## src/rtl/sat_accum.sv

```systemverilog
// -----------------------------------------------------------------------------
// sat_accum
//
// Folds a burst of len+1 twelve-bit samples into one running sum and presents
// the result, with a sticky "some add clamped" flag, on a valid/ready port.
// Three add modes, shared with the upstream saturating adder:
//   mode 1x : wrap (modulo 2^12), never flags saturation
//   mode 01 : two's-complement saturate to 0x7FF / 0x800
//   mode 00 : unsigned saturate to 0xFFF (no clamp at zero)
//
// Ports:
//   clk, rst_n            rising-edge clock, asynchronous active-low reset
//   in_valid / in_ready   sample handshake, in_data carries the sample
//   mode, len             add mode and burst length minus one; both are
//                         sampled only with the first sample of a burst
//   out_valid / out_ready result handshake
//   out_data, out_sat     accumulated sum and sticky saturation flag
//
// State table:
//   state    | meaning
//   ---------+------------------------------------------------------------
//   ST_IDLE  | waiting for the first sample of a burst
//   ST_ACCUM | folding further samples into acc until the burst completes
//   ST_HOLD  | result presented on the output port, inputs not accepted
//
// Every output comes straight from a flop, so nothing on the input side
// reaches an output in the same cycle.
// -----------------------------------------------------------------------------
module sat_accum #(
    parameter int W     = 12,
    parameter int LEN_W = 4
) (
    input  logic             clk,
    input  logic             rst_n,
    input  logic             in_valid,
    output logic             in_ready,
    input  logic [W-1:0]     in_data,
    input  logic [1:0]       mode,
    input  logic [LEN_W-1:0] len,
    output logic             out_valid,
    input  logic             out_ready,
    output logic [W-1:0]     out_data,
    output logic             out_sat
);

    typedef enum logic [1:0] {
        ST_IDLE  = 2'd0,
        ST_ACCUM = 2'd1,
        ST_HOLD  = 2'd2
    } state_t;

    state_t           state_q, state_d;
    logic [W-1:0]     acc_q, acc_d;
    logic [LEN_W-1:0] cnt_q, cnt_d;
    logic             sat_q, sat_d;
    logic [1:0]       mode_l_q, mode_l_d;
    logic [LEN_W-1:0] len_l_q, len_l_d;
    logic             in_ready_q, in_ready_d;
    logic             out_valid_q, out_valid_d;

    logic             accept;
    logic [W:0]       sum;
    logic [LEN_W-1:0] cnt_inc;

    // Returns {clamp_applied, result}.
    function automatic logic [W:0] add_f(
        input logic [W-1:0] a,
        input logic [W-1:0] b,
        input logic [1:0]   m
    );
        logic [W:0] r;
        logic       ovf;
        logic [W:0] res;
        r   = {1'b0, a} + {1'b0, b};
        ovf = 1'b0;
        res = {1'b0, r[W-1:0]};
        if (m[1]) begin
            res = {1'b0, r[W-1:0]};
        end else if (m[0]) begin
            // Signed overflow: operands agree in sign, result disagrees.
            ovf = (~a[W-1] & ~b[W-1] & r[W-1]) | (a[W-1] & b[W-1] & ~r[W-1]);
            if (ovf) begin
                res = a[W-1] ? {1'b1, 1'b1, {(W-1){1'b0}}}
                             : {1'b1, 1'b0, {(W-1){1'b1}}};
            end
        end else begin
            if (r[W]) begin
                res = {1'b1, {W{1'b1}}};
            end
        end
        return res;
    endfunction

    always_comb begin
        state_d  = state_q;
        acc_d    = acc_q;
        cnt_d    = cnt_q;
        sat_d    = sat_q;
        mode_l_d = mode_l_q;
        len_l_d  = len_l_q;

        // in_ready_q is low in HOLD and during the first cycle after reset,
        // so it alone gates acceptance.
        accept  = in_valid & in_ready_q;
        sum     = add_f(acc_q, in_data, mode_l_q);
        cnt_inc = cnt_q + 1'b1;

        case (state_q)
            ST_IDLE: begin
                if (accept) begin
                    acc_d    = in_data;
                    sat_d    = 1'b0;
                    cnt_d    = '0;
                    mode_l_d = mode;
                    len_l_d  = len;
                    state_d  = (len == '0) ? ST_HOLD : ST_ACCUM;
                end
            end
            ST_ACCUM: begin
                if (accept) begin
                    acc_d = sum[W-1:0];
                    sat_d = sat_q | sum[W];
                    cnt_d = cnt_inc;
                    if (cnt_inc == len_l_q) begin
                        state_d = ST_HOLD;
                    end
                end
            end
            ST_HOLD: begin
                if (out_ready) begin
                    state_d = ST_IDLE;
                end
            end
            default: begin
                state_d = ST_IDLE;
            end
        endcase

        // Handshake outputs are registered from the next state, so in_ready
        // drops on the same edge that enters HOLD and returns on the edge
        // that leaves it.
        in_ready_d  = (state_d != ST_HOLD);
        out_valid_d = (state_d == ST_HOLD);
    end

    always_ff @(posedge clk or negedge rst_n) begin
        if (!rst_n) begin
            state_q     <= ST_IDLE;
            acc_q       <= '0;
            cnt_q       <= '0;
            sat_q       <= 1'b0;
            mode_l_q    <= 2'b00;
            len_l_q     <= '0;
            in_ready_q  <= 1'b0;
            out_valid_q <= 1'b0;
        end else begin
            state_q     <= state_d;
            acc_q       <= acc_d;
            cnt_q       <= cnt_d;
            sat_q       <= sat_d;
            mode_l_q    <= mode_l_d;
            len_l_q     <= len_l_d;
            in_ready_q  <= in_ready_d;
            out_valid_q <= out_valid_d;
        end
    end

    assign in_ready  = in_ready_q;
    assign out_valid = out_valid_q;
    assign out_data  = acc_q;
    assign out_sat   = sat_q;

endmodule

```

## config.mk

```make
export PLATFORM = ihp-sg13g2
export DESIGN_NAME = sat_accum
export DESIGN_NICKNAME = d
export VERILOG_FILES = /design/src/rtl/sat_accum.sv
export SDC_FILE = /design/constraint.sdc
export NUM_CORES = 1
export LEC_CHECK = 0
export BUFFER_PORTS_ARGS = -buffer_cell sg13g2_buf_4
export CAP_MARGIN = 40
export CORE_ASPECT_RATIO = 1.1
export CORE_MARGIN = 20
export CORE_UTILIZATION = 61
export DETAILED_ROUTE_END_ITERATION = 8
export PLACE_DENSITY = 0.85
export SETUP_SLACK_MARGIN = 0.4
export SYNTH_ARGS = -nofsm -noshare
export SYNTH_HDL_FRONTEND = slang
export SYNTH_SLANG_ARGS = --single-unit
```

## constraint.sdc

```tcl
create_clock -name clk -period 3.1 [get_ports clk]
set_input_delay 0.155 -clock clk [delete_from_list [all_inputs] [get_ports clk]]
set_output_delay 0.155 -clock clk [all_outputs]
set_load 0.02 [all_outputs]
```

## ihp-sg13g2_excerpts/config.mk

```make
# Excerpt of ihp-sg13g2/config.mk
# A value set with ?= is a default, which the design's own settings replace.
export DONT_USE_CELLS += \
sg13g2_lgcp_1 \
sg13g2_sighold \
sg13g2_slgcp_1 \
sg13g2_dfrbp_2
export MIN_ROUTING_LAYER    ?= Metal2
export MAX_ROUTING_LAYER    ?= Metal5
```

## ihp-sg13g2_excerpts/tech.lef

```lef
# Excerpt of ihp-sg13g2/lef/sg13g2_tech.lef
LAYER Metal1
  TYPE ROUTING ;
  DIRECTION HORIZONTAL ;
  PITCH 0.42 ;
  WIDTH 0.16 ;
END Metal1
LAYER Metal2
  TYPE ROUTING ;
  DIRECTION VERTICAL ;
  PITCH 0.48 ;
  WIDTH 0.20 ;
END Metal2
LAYER Metal3
  TYPE ROUTING ;
  DIRECTION HORIZONTAL ;
  PITCH 0.42 ;
  WIDTH 0.20 ;
END Metal3
LAYER Metal4
  TYPE ROUTING ;
  DIRECTION VERTICAL ;
  PITCH 0.48 ;
  WIDTH 0.20 ;
END Metal4
LAYER Metal5
  TYPE ROUTING ;
  DIRECTION HORIZONTAL ;
  PITCH 0.42 ;
  WIDTH 0.20 ;
END Metal5
# Excerpt of ihp-sg13g2/lef/sg13g2_stdcell.lef
SITE CoreSite
  CLASS CORE ;
  SIZE 0.48 BY 3.78 ;
END CoreSite
```

## ihp-sg13g2_excerpts/setRC.tcl

```tcl
# Excerpt of ihp-sg13g2/setRC.tcl
# Resistance in kohm and capacitance in pF, per um of wire. Final timing uses extracted values instead.
set_layer_rc -layer Metal2 -resistance 2.53519E-03 -capacitance 1.69121E-04
set_layer_rc -layer Metal3 -resistance 1.54329E-03 -capacitance 1.82832E-04
set_layer_rc -layer Metal4 -resistance 6.31424E-04 -capacitance 1.66454E-04
set_layer_rc -layer Metal5 -resistance 6.84051E-04 -capacitance 8.57431E-05
set_wire_rc -signal -resistance 2.07259E-03 -capacitance 1.73072E-04
set_wire_rc -clock -resistance 2.48603E-03 -capacitance 1.44812E-04
```

## ihp-sg13g2_excerpts/cells.lib

```liberty
/* An excerpt, not the whole library; the values are those that the flow read. Cells: for some kinds
   of gate, the type with the most instances after synthesis (run 1). It also covers part of the
   worst setup path after synthesis (run 1). Delay tables are given for some arcs of that path.
   Everything else is left out. */
/* ihp-sg13g2/lib/sg13g2_stdcell_typ_1p20V_25C.lib */
library (sg13g2_stdcell_typ_1p20V_25C) {
  delay_model : table_lookup;
  capacitive_load_unit (1,pf);
  leakage_power_unit : "1pW";
  time_unit : "1ns";
  voltage_unit : "1V";
  nom_temperature : 25;
  nom_voltage : 1.2;
  operating_conditions (sg13g2_stdcell_typ_1p20V_25C) {
    process : 1;
    temperature : 25;
    voltage : 1.2;
  }
  lu_table_template (TIMING_DELAY_7x7ds1) {
    variable_1 : input_net_transition;
    variable_2 : total_output_net_capacitance;
  }
  cell (sg13g2_a21oi_1) {
    area : 9.072;
    cell_leakage_power : 114.477;
    pin (Y) {
      direction : "output";
      function : "!((A1*A2)+B1)";
    }
    pin (A1) {
      direction : "input";
      capacitance : 0.00301392;
      rise_capacitance : 0.00298592;
      fall_capacitance : 0.00304192;
    }
    pin (A2) {
      direction : "input";
      capacitance : 0.00304949;
      rise_capacitance : 0.00309582;
      fall_capacitance : 0.00300316;
    }
    pin (B1) {
      direction : "input";
      capacitance : 0.00287829;
      rise_capacitance : 0.0029488;
      fall_capacitance : 0.00280779;
    }
  }
  cell (sg13g2_dfrbpq_1) {
    area : 48.9888;
    cell_leakage_power : 510.516;
    pin (Q) {
      direction : "output";
      function : "IQ";
    }
    pin (CLK) {
      direction : "input";
      capacitance : 0.00276968;
      rise_capacitance : 0.00296935;
      fall_capacitance : 0.00253673;
    }
    pin (D) {
      direction : "input";
      capacitance : 0.00141962;
      rise_capacitance : 0.00140953;
      fall_capacitance : 0.00142972;
    }
    pin (RESET_B) {
      direction : "input";
      capacitance : 0.00508666;
      rise_capacitance : 0.00509659;
      fall_capacitance : 0.00507838;
    }
    ff (IQ,IQN) {
      clear : "RESET_B'";
      clocked_on : "CLK";
      next_state : "D";
    }
  }
  cell (sg13g2_nand2_1) {
    area : 7.2576;
    cell_leakage_power : 81.2456;
    pin (Y) {
      direction : "output";
      function : "!(A*B)";
    }
    pin (A) {
      direction : "input";
      capacitance : 0.00288593;
      rise_capacitance : 0.00292764;
      fall_capacitance : 0.00284422;
    }
    pin (B) {
      direction : "input";
      capacitance : 0.00297812;
      rise_capacitance : 0.00309603;
      fall_capacitance : 0.0028602;
    }
  }
  cell (sg13g2_nand4_1) {
    area : 10.8864;
    pin (Y) {
      direction : "output";
      function : "!(A*B*C*D)";
      timing () {
        related_pin : "B";
        timing_sense : negative_unate;
        timing_type : combinational;
        cell_rise (TIMING_DELAY_7x7ds1) {
          index_1 ("0.0186, 0.0966, 0.174, 0.3294, 0.6408, 1.263, 2.5074");
          index_2 ("0.001, 0.0234, 0.039, 0.0648, 0.108, 0.18, 0.3");
          values ( \
            "0.0312434, 0.0946567, 0.137975, 0.210129, 0.329152, 0.528686, 0.860693", \
            "0.059887, 0.138172, 0.182566, 0.254297, 0.374038, 0.57377, 0.905449", \
            "0.0758231, 0.173476, 0.222421, 0.296577, 0.416669, 0.615867, 0.947887", \
            "0.0962333, 0.228698, 0.289446, 0.3749, 0.502147, 0.703886, 1.03609", \
            "0.121581, 0.309181, 0.391028, 0.501839, 0.654373, 0.874783, 1.21514", \
            "0.147528, 0.412491, 0.529128, 0.678987, 0.884307, 1.15649, 1.54115", \
            "0.16614, 0.536214, 0.705146, 0.924847, 1.20701, 1.57712, 2.06782" \
          );
        }
      }
    }
    pin (A) {
      direction : "input";
      capacitance : 0.00287103;
      rise_capacitance : 0.00290247;
      fall_capacitance : 0.00283958;
    }
    pin (B) {
      direction : "input";
      capacitance : 0.00301034;
      rise_capacitance : 0.00310698;
      fall_capacitance : 0.00291369;
    }
    pin (C) {
      direction : "input";
      capacitance : 0.00302907;
      rise_capacitance : 0.00313842;
      fall_capacitance : 0.00291972;
    }
    pin (D) {
      direction : "input";
      capacitance : 0.00299934;
      rise_capacitance : 0.00312127;
      fall_capacitance : 0.00287742;
    }
  }
  cell (sg13g2_nor4_1) {
    area : 10.8864;
    pin (Y) {
      direction : "output";
      function : "!(A+B+C+D)";
      timing () {
        related_pin : "B";
        timing_sense : negative_unate;
        timing_type : combinational;
        cell_fall (TIMING_DELAY_7x7ds1) {
          index_1 ("0.0186, 0.0966, 0.174, 0.3294, 0.6408, 1.263, 2.5074");
          index_2 ("0.001, 0.0234, 0.039, 0.0648, 0.108, 0.18, 0.3");
          values ( \
            "0.0302122, 0.0833234, 0.118514, 0.176243, 0.272725, 0.432548, 0.698879", \
            "0.0628627, 0.130771, 0.167919, 0.226354, 0.322585, 0.482513, 0.748978", \
            "0.0823981, 0.167724, 0.210465, 0.273354, 0.371582, 0.531697, 0.7979", \
            "0.109183, 0.224214, 0.277916, 0.353331, 0.462399, 0.628216, 0.895255", \
            "0.144827, 0.306696, 0.37989, 0.47775, 0.613433, 0.804694, 1.08854", \
            "0.188167, 0.421961, 0.525226, 0.660719, 0.843342, 1.08657, 1.42466", \
            "0.234983, 0.566922, 0.719439, 0.916814, 1.1703, 1.50681, 1.94678" \
          );
        }
      }
    }
    pin (A) {
      direction : "input";
      capacitance : 0.00298675;
      rise_capacitance : 0.0029524;
      fall_capacitance : 0.00302109;
    }
    pin (B) {
      direction : "input";
      capacitance : 0.003003;
      rise_capacitance : 0.00299387;
      fall_capacitance : 0.00301212;
    }
    pin (C) {
      direction : "input";
      capacitance : 0.00297233;
      rise_capacitance : 0.00298617;
      fall_capacitance : 0.00295848;
    }
    pin (D) {
      direction : "input";
      capacitance : 0.00283259;
      rise_capacitance : 0.00292446;
      fall_capacitance : 0.00274073;
    }
  }
  cell (sg13g2_o21ai_1) {
    area : 9.072;
    cell_leakage_power : 126.64;
    pin (Y) {
      direction : "output";
      function : "!((A1+A2)*B1)";
    }
    pin (A1) {
      direction : "input";
      capacitance : 0.00337155;
      rise_capacitance : 0.00346418;
      fall_capacitance : 0.00327892;
    }
    pin (A2) {
      direction : "input";
      capacitance : 0.0033406;
      rise_capacitance : 0.00352754;
      fall_capacitance : 0.00315366;
    }
    pin (B1) {
      direction : "input";
      capacitance : 0.00320963;
      rise_capacitance : 0.00329962;
      fall_capacitance : 0.00311964;
    }
  }
}
```

# Cells and area after synthesis (run 1), for the excerpt's cell types
# synth_cell_usage
lib_cell,n,total_area_um2
o21ai_1,37,335.7
nand2_1,32,232.2
dfrbpq_1,26,1273.7
a21oi_1,19,172.4
nand4_1,13,141.5
nor4_1,5,54.4
other types (25),143,1462.1
total,275,3672.0

# Worst setup path after synthesis (run 1), arc by arc
# No wires, ideal clock.
# synth_launch
kind,register -> register
launch_clock_arrival_ns,0.0000
# synth_arcs
lib_cell,arc,edge_in_out,in_slew_ns,load_pF,arc_delay_ns,out_arrival_ns
dfrbpq_1,CLK -> Q,rise -> rise,0.0000,0.0376,0.2520,0.2520
a21o_1,A2 -> X,rise -> rise,0.1601,0.0062,0.1545,0.4064
a221oi_1,B2 -> Y,rise -> fall,0.0428,0.0045,0.0744,0.4809
or4_2,D -> X,fall -> fall,0.0876,0.0175,0.2476,0.7285
nand4_1,B -> Y,fall -> rise,0.0766,0.0084,0.0770,0.8055
nand4_1,A -> Y,rise -> fall,0.0698,0.0056,0.1120,0.9176
and2_1,B -> X,fall -> fall,0.1050,0.0057,0.1121,1.0297
nor4_2,B -> Y,fall -> rise,0.0312,0.0307,0.2891,1.3187
nor4_1,B -> Y,rise -> fall,0.3140,0.0030,0.1168,1.4355
nor3_1,A -> Y,fall -> rise,0.0797,0.0014,0.1005,1.5360
# synth_capture
t_arrival_ns,1.5360
required_ns,2.9700
path_slack_ns,1.4340

==> qor.txt, run 1 <==
final worst path period need - 1840 ps
Synth Flop Type - dfrbpq_1
proportion of power drawn by combinational gates - 51.0%
worst rel slew slack - 87.8%
register share of total power - 41.8%
switching power share of the total - 38.4%
part of the cycle the worst path needs - 59.3%
Die Height - 121 um
part of the total power dissipated in the clock network - 7.2%
arrival time reported for the critical path endpoint - 1910 ps
die width - 114 um
DRC errors left - 0
std cell rows - 20
global-route wire length before repair - 12.4 mm
Initial Utilization - 66.1%
kind of critical path - reg2reg
Yosys reg bits - 26
vias - 2132
total core area - 0.00555 mm^2
Fin Clk Skew - 2.20 ps
Post-CTS Hold Fix Bufs - 0
CTS tree - done
number of maximum-capacitance violations - 0
fraction of layout cells with a size suffix above 1 - 14.2%
slew at the pin with the worst max-slew slack - 305 ps
Setup WS post-layout - 1260 ps
Setup WS pre-CTS - 1300 ps
Yosys warning total - 1
pin count of the biggest net entering global routing - 9
final hold slack - 116 ps
number of cells in the design after placement - 317
max-fanout violation count - 0
CTS Root Cell - buf_4
leakage power - 102 nW
final max-slew violation count - 0
worst-case clock buffer depth - 2
internal power consumption - 1.17 mW
well tap count - 0
total wire length after detailed routing - 7.55 mm
total of fill cells in the finished design - 261
remaining number of nets flagged by the antenna check after routing - 0
number of top-level pins - 37
post-synthesis cell area - 0.00367 mm^2
proportion of synthesized chip area in sequential cells - 34.7%
non-filler cells, final - 324
DRT iter0 DRCs - 119
final instance area - 0.00432 mm^2
total global-route track usage - 7.95%
post-CTS resize count - 0
category of the worst setup path launch point - flop
Unique masters post-synth - 31
net count after synthesis - 297
number of clock sinks seen by CTS - 26
endpoint required time on the critical path - 3170 ps
multi-input logic area - 0.00226 mm^2
Max Fanout on Critical Path - 8
total power - 1.90 mW
Hold WC Path Type - in2reg
Setup TNS Final - 0 ps
number of failing hold endpoints at the final stage - 0
Detail Placement HPWL - 6.04 mm
Switch Pwr - 729 uW
register area - 0.00127 mm^2
setup repair after global routing missed its margin - no
peak ir drop on the vdd network - 4.77 mV
final standard cell utilization of the core - 77.8%
post-detailed-route via-to-cell ratio - 6.58
count of inserted antenna diode cells - 0
total power density per cell area - 439 mW/mm^2
clock latency on the worst-skew pair - 200 ps
H-Tree Depth - 2
setup-violating endpoint count in the final report - 0
via count of the first global-routing pass - 2101
detailed-router iteration count before antenna repair - 4
Max Clock Freq - 0.544 GHz
clock-pin slew on the worst setup and hold paths - 50 ps
nets - 346
gate count after technology mapping - 275
area growth from synthesis to final layout - 17.6%
status - completed
number of buffers added for setup after CTS - 0
initial antenna violation count - 0
area of the die - 0.0138 mm^2
synthesized area per cell - 13.4 um^2
quantity of I/O buffers inserted on ports - 36
average wire per standard cell - 23.3 um
type of destination of the critical path - flop
GP Congestion - 0.507
standard cell area after detailed placement - 0.00423 mm^2
number of CTS-inserted buffers - 5
overall overflow remaining after global route - 0
==> worst max-delay path, stage by stage (launching register included) <==
cell      delay (ps)
dfrbpq_1         270
xor2_1           150
nand2_1           60
or4_2            270
nand4_1          100
nand4_1          150
and2_1           120
nor4_2           180
buf_1            210
nor4_1            90
nor3_1           100
==> worst paths after layout <==
kind,from,to,slack [ps],depth (start not counted)
max,out_data[4]$_DFFE_PN0P_,out_data[8]$_DFFE_PN0P_,1260,10
min,mode[0],mode_l_q[0]$_DFFE_PN0P_,120,3
max reg2reg,out_data[4]$_DFFE_PN0P_,out_data[8]$_DFFE_PN0P_,1260,10
min reg2reg,out_data[7]$_DFFE_PN0P_,out_data[7]$_DFFE_PN0P_,310,2
max in group asynchronous,rst_n,out_data[6]$_DFFE_PN0P_,2400,3
min in group asynchronous,rst_n,len_l_q[1]$_DFFE_PN0P_,150,1
==> cells by family (layout without fill, tap and decap cells) <==
group	after synthesis	count (layout)	share of synthesized area (%)
simple gates	133	133	33.0
mux	6	6	2.96
xor+xnor	18	18	7.12
compound gates	70	70	18.4
flops	26	26	34.7
buf+inv	22	71	3.85
==> power by group through the flow <==
stage               clock network [mW]  logic [mW]  registers [mW]
floorplan                            0       0.633           0.820
global placement                     0       0.933           0.792
detailed placement                   0       0.953           0.798
CTS                              0.138       0.961           0.792
global route                     0.151        1.07           0.809
finish                           0.136       0.968           0.792
==> registers in the layout (all words and copies together), names as in the netlist <==
name       flops
out_data      12
state_q        1
out_sat        1
cnt_q          4
mode_l_q       2
out_valid      1
in_ready       1
len_l_q        4
==> cells in the final DEF (no fill, tap or decap), drive strengths merged <==
cell / instances
buf: 57
o21ai: 37
nand2: 32
dfrbpq: 26
a21oi: 20
nor2: 19
nand3: 15
inv: 14
nand4: 13
nor3: 12
xor2: 10
xnor2: 8
a22oi: 8
or2: 8
and2: 7
nand2b: 6
mux2: 6
nor4: 6
or3: 5
a21o: 4
nor2b: 3
and3: 3
nand3b: 2
a221oi: 1
or4: 1
and4: 1
==> cells in the mapped netlist (2+ instances only) <==
cell type   n  area (um^2)
nor3_1     12          109
a22oi_1     8         86.8
nand2b_1    6         54.4
dfrbpq_1   26         1270
xnor2_1     8          116
nor2_1     18          131
xor2_1     10          145
nand2_1    32          232
buf_2       2         18.1
buf_1       8         58.1
nand3b_1    2         25.4
a21oi_1    19          172
or2_1       8         72.6
nor4_1      5         54.4
nand3_1    15          136
or3_1       5         63.5
o21ai_1    37          336
nor2b_1     3         27.2
mux2_1      6          109
a21o_1      4         50.8
inv_1      12         65.3
and3_1      2         25.4
and2_1      7         63.5
nand4_1    13          142
==> metal layers <==
layer | vias to the layer above | routed length [um] | share of wire, % | GRT usage [%]
Metal5 | - | 0 | 0 | 0
Metal1 | 1098 | - | - | -
Metal2 | 961 | 3920 | 52 | 20.6
Metal4 | 0 | 374 | 5.0 | 0.177
Metal3 | 73 | 3260 | 43 | 12.1
==> cell type report <==
class                      instances  area share [%]
multi-input combinational        227            52.3
timing repair buffer              52            14.8
clock inverter                     2           0.252
clock buffer                       5            1.68
sequential                        26            29.5
inverter                          12            1.51
Power figures use the tool's default switching activity.
==> run 2: changes to the inputs <==
ABC_AREA = 1   (was unset)
CORE_UTILIZATION = 51   (was 61)
PLACE_DENSITY = 0.77   (was 0.85)
clock period = 1.5 ns   (was 3.1 ns; I/O delays follow)
==> run 2 against run 1 <==
Effect of this change:
- the flow now finishes with violations (setup timing)
- critical endpoint is now out_data[2]$_DFFE_PN0P_
- sequential share of layout area decreased by 0.44 points
- routed wire length decreased by 10%
- sequential power increased by 98%
- count of clock-buffer cells in the layout unchanged
==> qor.txt, run 2 <==
internal power consumption - 2.59 mW (+120%)
gate count after technology mapping - 254 (-7.6%)
number of cells in the design after placement - 322 (+1.6%)
die width - 116 um (+2.2%)
proportion of power drawn by combinational gates - 54.4% (+3.4 points)
Setup WS post-layout - -182 ps (-1440 ps)
area growth from synthesis to final layout - 34.5%
quantity of I/O buffers inserted on ports - 36 (unchanged)
synthesized area per cell - 12.9 um^2 (-3.3%)
Switch Pwr - 1.49 mW (+100%)
pin count of the biggest net entering global routing - 9 (unchanged)
xor-xnor portion of the synthesized cell area - 8.41% (+1.3 points)
Fin Clk Skew - 8.51 ps (+6.31 ps)
Max Fanout on Critical Path - 2 (-6)
number of clock sinks seen by CTS - 26 (unchanged)
fraction of layout cells with a size suffix above 1 - 23.3% (+9.1 points)
most common cell in the synthesized netlist - nand2_1
detailed-router iteration count before antenna repair - 4 (unchanged)
violations in the final reports - setup timing
largest area contributor in the netlist - dfrbpq_1
post-synthesis cell area - 0.00328 mm^2 (-11%)
non-filler cells, final - 356 (+9.9%)
vias - 1869 (-12%)
simple-gate share of the synthesized area - 36.1% (+3.1 points)
number of maximum-capacitance violations - 0 (unchanged)
Initial Utilization - 54.5% (-12 points)
DRT iter0 DRCs - 79 (-34%)
nets - 378 (+9.2%)
GP Congestion - 0.524 (+3.4%)
CTS tree - done
global-route wire length before repair - 11.0 mm (-12%)
kind of critical path - reg2reg
remaining number of nets flagged by the antenna check after routing - 0 (unchanged)
status - finished, violations left
total global-route track usage - 6.54% (-1.4 points)
Detail Route Metal3 WL - 2.90 mm (-11%)
register share of total power - 38.5% (-3.3 points)
largest family of logic cells by synthesized area - simple AND/OR/NAND/NOR gates
total core area - 0.00602 mm^2 (+8.4%)
part of the total power dissipated in the clock network - 7.0% (-0.2 points)
Unique masters post-synth - 23 (-26%)
routed length on Metal4 - 152 um (-59%)
count of inserted antenna diode cells - 0 (unchanged)
peak ir drop on the vdd network - 7.77 mV (+63%)
H-Tree Depth - 2 (unchanged)
number of top-level pins - 37 (unchanged)
total of fill cells in the finished design - 302 (+16%)
std cell rows - 21 (+5.0%)
number of failing hold endpoints at the final stage - 0 (unchanged)
Max Clock Freq - 0.594 GHz (+9.3%)
number of CTS-inserted buffers - 5 (unchanged)
clock latency on the worst-skew pair - 200 ps (about the same)
leakage power - 126 nW (+24%)
part of the cycle the worst path needs - 112% (+53 points)
flip-flop count of the largest register after layout - 12 (unchanged)
total power density per cell area - 925 mW/mm^2 (+110%)
initial antenna violation count - 0 (unchanged)
switching power share of the total - 36.6% (-1.9 points)
worst rel slew slack - 89.7% (+1.9 points)
slew at the pin with the worst max-slew slack - 259 ps (-46.7 ps)
max-fanout violation count - 0 (unchanged)
CTS Root Cell - buf_4
biggest area contributors in the synthesized netlist - dfrbpq_1 39%, nand2_1 15%, a21oi_1 5.5%, nand3_1 5.5%, xnor2_1 4.4%
area of the die - 0.0144 mm^2 (+4.4%)
most frequent cells after synthesis - 67 x nand2_1, 26 x dfrbpq_1, 25 x inv_1, 20 x a21oi_1, 20 x nand3_1
Synth Flop Type - dfrbpq_1
share of Yosys cell area claimed by the top area cell type - 38.8% (+4.2 points)
Yosys warning total - 1 (unchanged)
endpoint required time on the critical path - 1570 ps (-1600 ps)
via count of the first global-routing pass - 1919 (-8.7%)
DRC errors left - 0 (unchanged)
wire length the detailed router placed on Metal2 - 3.72 mm (-5.1%)
Hold WC Path Type - in2reg
final worst path period need - 1680 ps (-157 ps)
type of destination of the critical path - flop
arrival time reported for the critical path endpoint - 1760 ps (-150 ps)
Detail Placement HPWL - 5.31 mm (-12%)
category of the worst setup path launch point - flop
register area - 0.00128 mm^2 (+0.57%)
highest-count cells in the layout ignoring fill and taps - 61 x nand2_1, 57 x buf_1, 42 x buf_4
share of synthesized area spent on multiplexers - 2.21% (-0.75 points)
average wire per standard cell - 19.0 um (-18%)
post-detailed-route via-to-cell ratio - 5.25 (-20%)
overall overflow remaining after global route - 0 (unchanged)
net count after synthesis - 276 (-7.1%)
setup repair after global routing missed its margin - yes
total power - 4.08 mW (+120%)
share of the synthesized area in compound gates (AO/OA/AOI/OAI) - 9.13% (-9.2 points)
proportion of synthesized chip area in sequential cells - 38.8% (+4.2 points)
Post-CTS Hold Fix Bufs - 0 (unchanged)
worst-case clock buffer depth - 2 (unchanged)
multi-input logic area - 0.00189 mm^2 (-16%)
Yosys reg bits - 26 (unchanged)
clock-pin slew on the worst setup and hold paths - 60 ps (about the same)
Die Height - 124 um (+2.2%)
final max-slew violation count - 0 (unchanged)
leading cell type in the layout, fill and taps excluded - nand2_1
well tap count - 0 (unchanged)
setup-violating endpoint count in the final report - 13 (+13)
total wire length after detailed routing - 6.77 mm (-10%)
run 2: timing repair:
item,CTS,global route
pin swaps,2,7
gates resized for setup,2,14
setup buffers,20,7
setup endpoints to repair,18,24
run 2: path summary, 6_finish.rpt:
path / startpoint / end / slack, ps / depth (start not counted)
setup reg to reg: out_data[0]$_DFFE_PN0P_ / out_data[2]$_DFFE_PN0P_ / -180 / 19
hold reg to reg: cnt_q[2]$_DFFE_PN0P_ / cnt_q[2]$_DFFE_PN0P_ / 320 / 2
setup / recovery: out_data[0]$_DFFE_PN0P_ / out_data[2]$_DFFE_PN0P_ / -180 / 19
min in group asynchronous: rst_n / out_data[2]$_DFFE_PN0P_ / 90 / 1
max in group asynchronous: rst_n / out_data[9]$_DFFE_PN0P_ / 1130 / 2
hold / removal: mode[1] / mode_l_q[1]$_DFFE_PN0P_ / 50 / 3
run 2: power by group through the flow:
stage	Combinational (mW)	Sequential, mW	Clock, mW
2_1_floorplan	1.18	1.67	0
4_1_cts	2.03	1.57	0.292
3_3_place_gp	1.88	1.58	0
3_5_place_dp	1.92	1.59	0
5_1_grt	2.46	1.60	0.314
6_report	2.22	1.57	0.287
run 2: layout make-up:
class | count | area share [%]
multi-input cells | 198 | 42.9
flip-flops and latches | 26 | 29.1
repair buffers | 98 | 22.7
inverters | 27 | 3.46
clock buffers | 5 | 1.65
clock inverters | 2 | 0.247
run 2: layer usage:
metal | GRT usage [%] | part of all wire (%)
Metal4 | 0 | 2.2
Metal2 | 17.1 | 55
Metal5 | 0 | 0
Metal3 | 9.93 | 43
run 2: worst max-delay path, stage by stage, from the launching register on:
cell and delay, ps:
dfrbpq_2 200, nand2_2 50, o21ai_1 120, buf_1 90, buf_1 60, buf_1 60
buf_1 60, buf_1 60, buf_1 60, buf_1 60, buf_1 60, buf_1 60
buf_1 60, buf_1 60, buf_1 70, xnor2_1 90, a21oi_1 100, nor2b_2 130
nand2_2 50, a21oi_2 60
run 2: logic make-up (layout without fill, tap and decap cells):
kind of cell | Yosys count | count (layout)
xor gates and xnor gates | 19 | 19
and+or+nand+nor | 142 | 142
AOI/OAI and AO/OA | 33 | 33
DFF | 26 | 26
muxes | 4 | 4
buffers and inverters | 30 | 132
run 2: stage by stage:
| stage | area [um^2] | util (%) | hold slack, ps | setup TNS (ps) | worst slack (ps) |
|---|---|---|---|---|---|
| after detailed placement | 4050 | 67.3 | 250 | -1530 | -157 |
| after floorplan | 3290 | - | 172 | -657 | -67.5 |
| after global routing | 4410 | 73.2 | 47.6 | -4210 | -346 |
| final | 4410 | 73.2 | 46.5 | -1890 | -182 |
| after global placement | 4050 | 67.3 | 239 | -1030 | -113 |
| after CTS | 4290 | 71.2 | 39.4 | -1550 | -142 |
==> run 3: changes to the inputs <==
==> constraint.sdc (replaced) <==
create_clock -name clk -period 1.5 [get_ports clk]
set_input_delay 0.075 -clock clk [delete_from_list [all_inputs] [get_ports clk]]
set_output_delay 0.075 -clock clk [all_outputs]
set_load 0.01 [all_outputs]
==> run 3 against run 2 <==
Effect of this change:
- the flow still finishes with violations (setup timing)
- core utilization is 0.63 points lower
- power down 2.2%
- global-route usage is 0.20 points higher
- critical path type unchanged
- critical endpoint is now out_data[3]$_DFFE_PN0P_
==> qor.txt, run 3 (same netlist as run 2, synthesis figures left out) <==
Post-CTS Hold Fix Bufs - 0 (unchanged)
kind of critical path - reg2reg
Setup WS pre-CTS - -134 ps (+23.2 ps)
highest-count cells in the layout ignoring fill and taps - 57 x nand2_1, 51 x buf_1, 42 x buf_4
violations in the final reports - setup timing
std cell rows - 21 (unchanged)
post-detailed-route via-to-cell ratio - 5.52 (+5.2%)
total wire length after detailed routing - 6.98 mm (+3.0%)
Initial Utilization - 54.5% (unchanged)
clock latency on the worst-skew pair - 200 ps (about the same)
endpoint required time on the critical path - 1580 ps (about the same)
final hold slack - 37.0 ps (-9.50 ps)
Setup WS post-layout - -221 ps (-38.9 ps)
non-filler cells, final - 349 (-2.0%)
part of the total power dissipated in the clock network - 7.1% (about the same)
depth of the worst register-to-register path - 21 (+2)
standard cell area after detailed placement - 0.00403 mm^2 (-0.40%)
clock-pin slew on the worst setup and hold paths - 50 ps (about the same)
end of the worst register-to-register path - out_data[3]$_DFFE_PN0P_
Max Fanout on Critical Path - 6 (+4)
final instance area - 0.00437 mm^2 (-0.86%)
FF-to-FF Start - out_data[1]$_DFFE_PN0P_
overall overflow remaining after global route - 0 (unchanged)
area of the die - 0.0144 mm^2 (unchanged)
die width - 116 um (unchanged)
hold path depth - 3 (unchanged)
global-route wire length before repair - 10.9 mm (-0.59%)
Detail Placement HPWL - 5.38 mm (+1.5%)
CTS tree - done
total of fill cells in the finished design - 310 (+2.6%)
vias - 1928 (+3.2%)
DRT iter0 DRCs - 105 (+33%)
number of top-level pins - 37 (unchanged)
well tap count - 0 (unchanged)
CTS Root Cell - buf_4
pin count of the biggest net entering global routing - 9 (unchanged)
detailed-router iteration count before antenna repair - 4 (unchanged)
area growth from synthesis to final layout - 33.3%
number of maximum-capacitance violations - 0 (unchanged)
register share of total power - 39.7% (+1.2 points)
arrival time reported for the critical path endpoint - 1810 ps (+50 ps)
source of the worst hold timing path - mode[0]
leakage power - 129 nW (+2.2%)
initial antenna violation count - 0 (unchanged)
count of inserted antenna diode cells - 0 (unchanged)
DRC errors left - 0 (unchanged)
quantity of I/O buffers inserted on ports - 36 (unchanged)
fraction of layout cells with a size suffix above 1 - 24.9% (+1.6 points)
Switch Pwr - 1.43 mW (-4.5%)
number of failing hold endpoints at the final stage - 0 (unchanged)
total power density per cell area - 912 mW/mm^2 (-1.4%)
total core area - 0.00602 mm^2 (unchanged)
total global-route track usage - 6.73% (+0.20 points)
slew at the pin with the worst max-slew slack - 256 ps (-3.05 ps)
Setup TNS Final - -2240 ps (-356 ps)
category of the worst setup path launch point - flop
H-Tree Depth - 2 (unchanged)
worst-case clock buffer depth - 2 (unchanged)
nets - 371 (-1.9%)
via count of the first global-routing pass - 1812 (-5.6%)
average wire per standard cell - 20.0 um (+5.1%)
final worst path period need - 1720 ps (+38.9 ps)
leading cell type in the layout, fill and taps excluded - nand2_1
Fin Clk Skew - 5.51 ps (-3.00 ps)
proportion of power drawn by combinational gates - 53.3% (-1.1 points)
part of the cycle the worst path needs - 115% (+2.6 points)
max-fanout violation count - 0 (unchanged)
number of cells in the design after placement - 320 (-0.62%)
Hold WC Path Type - in2reg
remaining number of nets flagged by the antenna check after routing - 0 (unchanged)
setup repair after global routing missed its margin - yes
flip-flop count of the largest register after layout - 12 (unchanged)
number of clock sinks seen by CTS - 26 (unchanged)
status - finished, violations left
GP Congestion - 0.519 (-0.94%)
worst hold endpoint - mode_l_q[0]$_DFFE_PN0P_
Max Clock Freq - 0.581 GHz (-2.3%)
switching power share of the total - 35.7% (-0.84 points)
type of destination of the critical path - flop
worst rel slew slack - 89.8% (+0.12 points)
setup-violating endpoint count in the final report - 13 (unchanged)
reg-to-reg slack, setup - -220 ps (-40 ps)
number of CTS-inserted buffers - 5 (unchanged)
Die Height - 124 um (unchanged)
internal power consumption - 2.56 mW (-0.93%)
final max-slew violation count - 0 (unchanged)
peak ir drop on the vdd network - 9.46 mV (+22%)
## run 3: cell count changes in the layout (fill, tap and decap cells not counted), moves of 2 or more
cell,delta
buf_1,-6
a21oi_2,-2
a21oi_1,+2
dfrbpq_1,-2
dfrbpq_2,+2
nand2_1,-4
nand2_2,+4
## run 3: per-stage QoR
| step | util, % | power [mW] |
|---|---|---|
| finish | 72.6 | 3.99 |
| global route | 72.6 | 4.27 |
| CTS | 70.0 | 3.81 |
| detailed placement | 67.0 | 3.44 |
| global placement | 67.0 | 3.39 |
| floorplan | - | 2.78 |
## run 3: worst max-delay path, cell delays in order, from the launching register on
cell and delay [ps]:
dfrbpq_2 200, nor2_2 70, o21ai_1 80, nand2_1 50
nand2_2 50, nand2_2 30, nand2_2 60, nand2_2 40
nand3_1 100, nand3_1 70, nand2_2 60, nand2_2 50
nand2_2 50, nand2_2 40, nand2_2 60, nand2_2 50
nand3_1 180, inv_2 60, nand3_1 90, buf_4 120
nand3_1 50, nand2_1 50
## run 3: timing repair
action | CTS | global route
gates cloned | 0 | 0
pin swaps | 5 | 13
setup endpoints to repair | 18 | 20
resized for setup | 9 | 12
setup buffers | 8 | 14
## run 3: layout make-up
type	count	area [um^2]	share of cell area [%]
clock buffers	5	72.6	1.66
clock inverters	2	10.9	0.249
inverters	27	152	3.49
multi-input cells	198	1900	43.5
flip-flops and latches	26	1280	29.4
repair buffers	91	949	21.7
## run 3: power by group through the flow
stage	logic [mW]	registers, mW	clock network (mW)
after floorplan	1.18	1.60	0
after global placement	1.82	1.58	0
after detailed placement	1.85	1.59	0
after CTS	1.94	1.58	0.289
after global routing	2.34	1.61	0.312
final	2.12	1.58	0.282
## run 3: how the worst max path moves through the flow
| stage | from | endpoint | slack [ps] | cells past startpoint |
|---|---|---|---|---|
| after global placement | out_data[1]$_DFFE_PN0P_ | out_data[3]$_DFFE_PN0P_ | -100 | 21 |
| after detailed placement | out_data[1]$_DFFE_PN0P_ | out_data[3]$_DFFE_PN0P_ | -130 | 21 |
| after CTS | out_data[1]$_DFFE_PN0P_ | out_data[3]$_DFFE_PN0P_ | -130 | 21 |
| after global routing | out_data[1]$_DFFE_PN0P_ | out_data[3]$_DFFE_PN0P_ | -360 | 21 |
| after floorplan | out_data[0]$_DFFE_PN0P_ | out_data[7]$_DFFE_PN0P_ | -40 | 19 |
| final | out_data[1]$_DFFE_PN0P_ | out_data[3]$_DFFE_PN0P_ | -220 | 21 |
## run 3: routing by layer
layer,track usage [%],share of wire (%),routed length (um),vias to the layer above
Metal1,-,-,-,1019
Metal2,18.1,55,3840,856
Metal3,9.86,42,2910,53
Metal4,0,3.3,229,0
Metal5,0,0,0,-
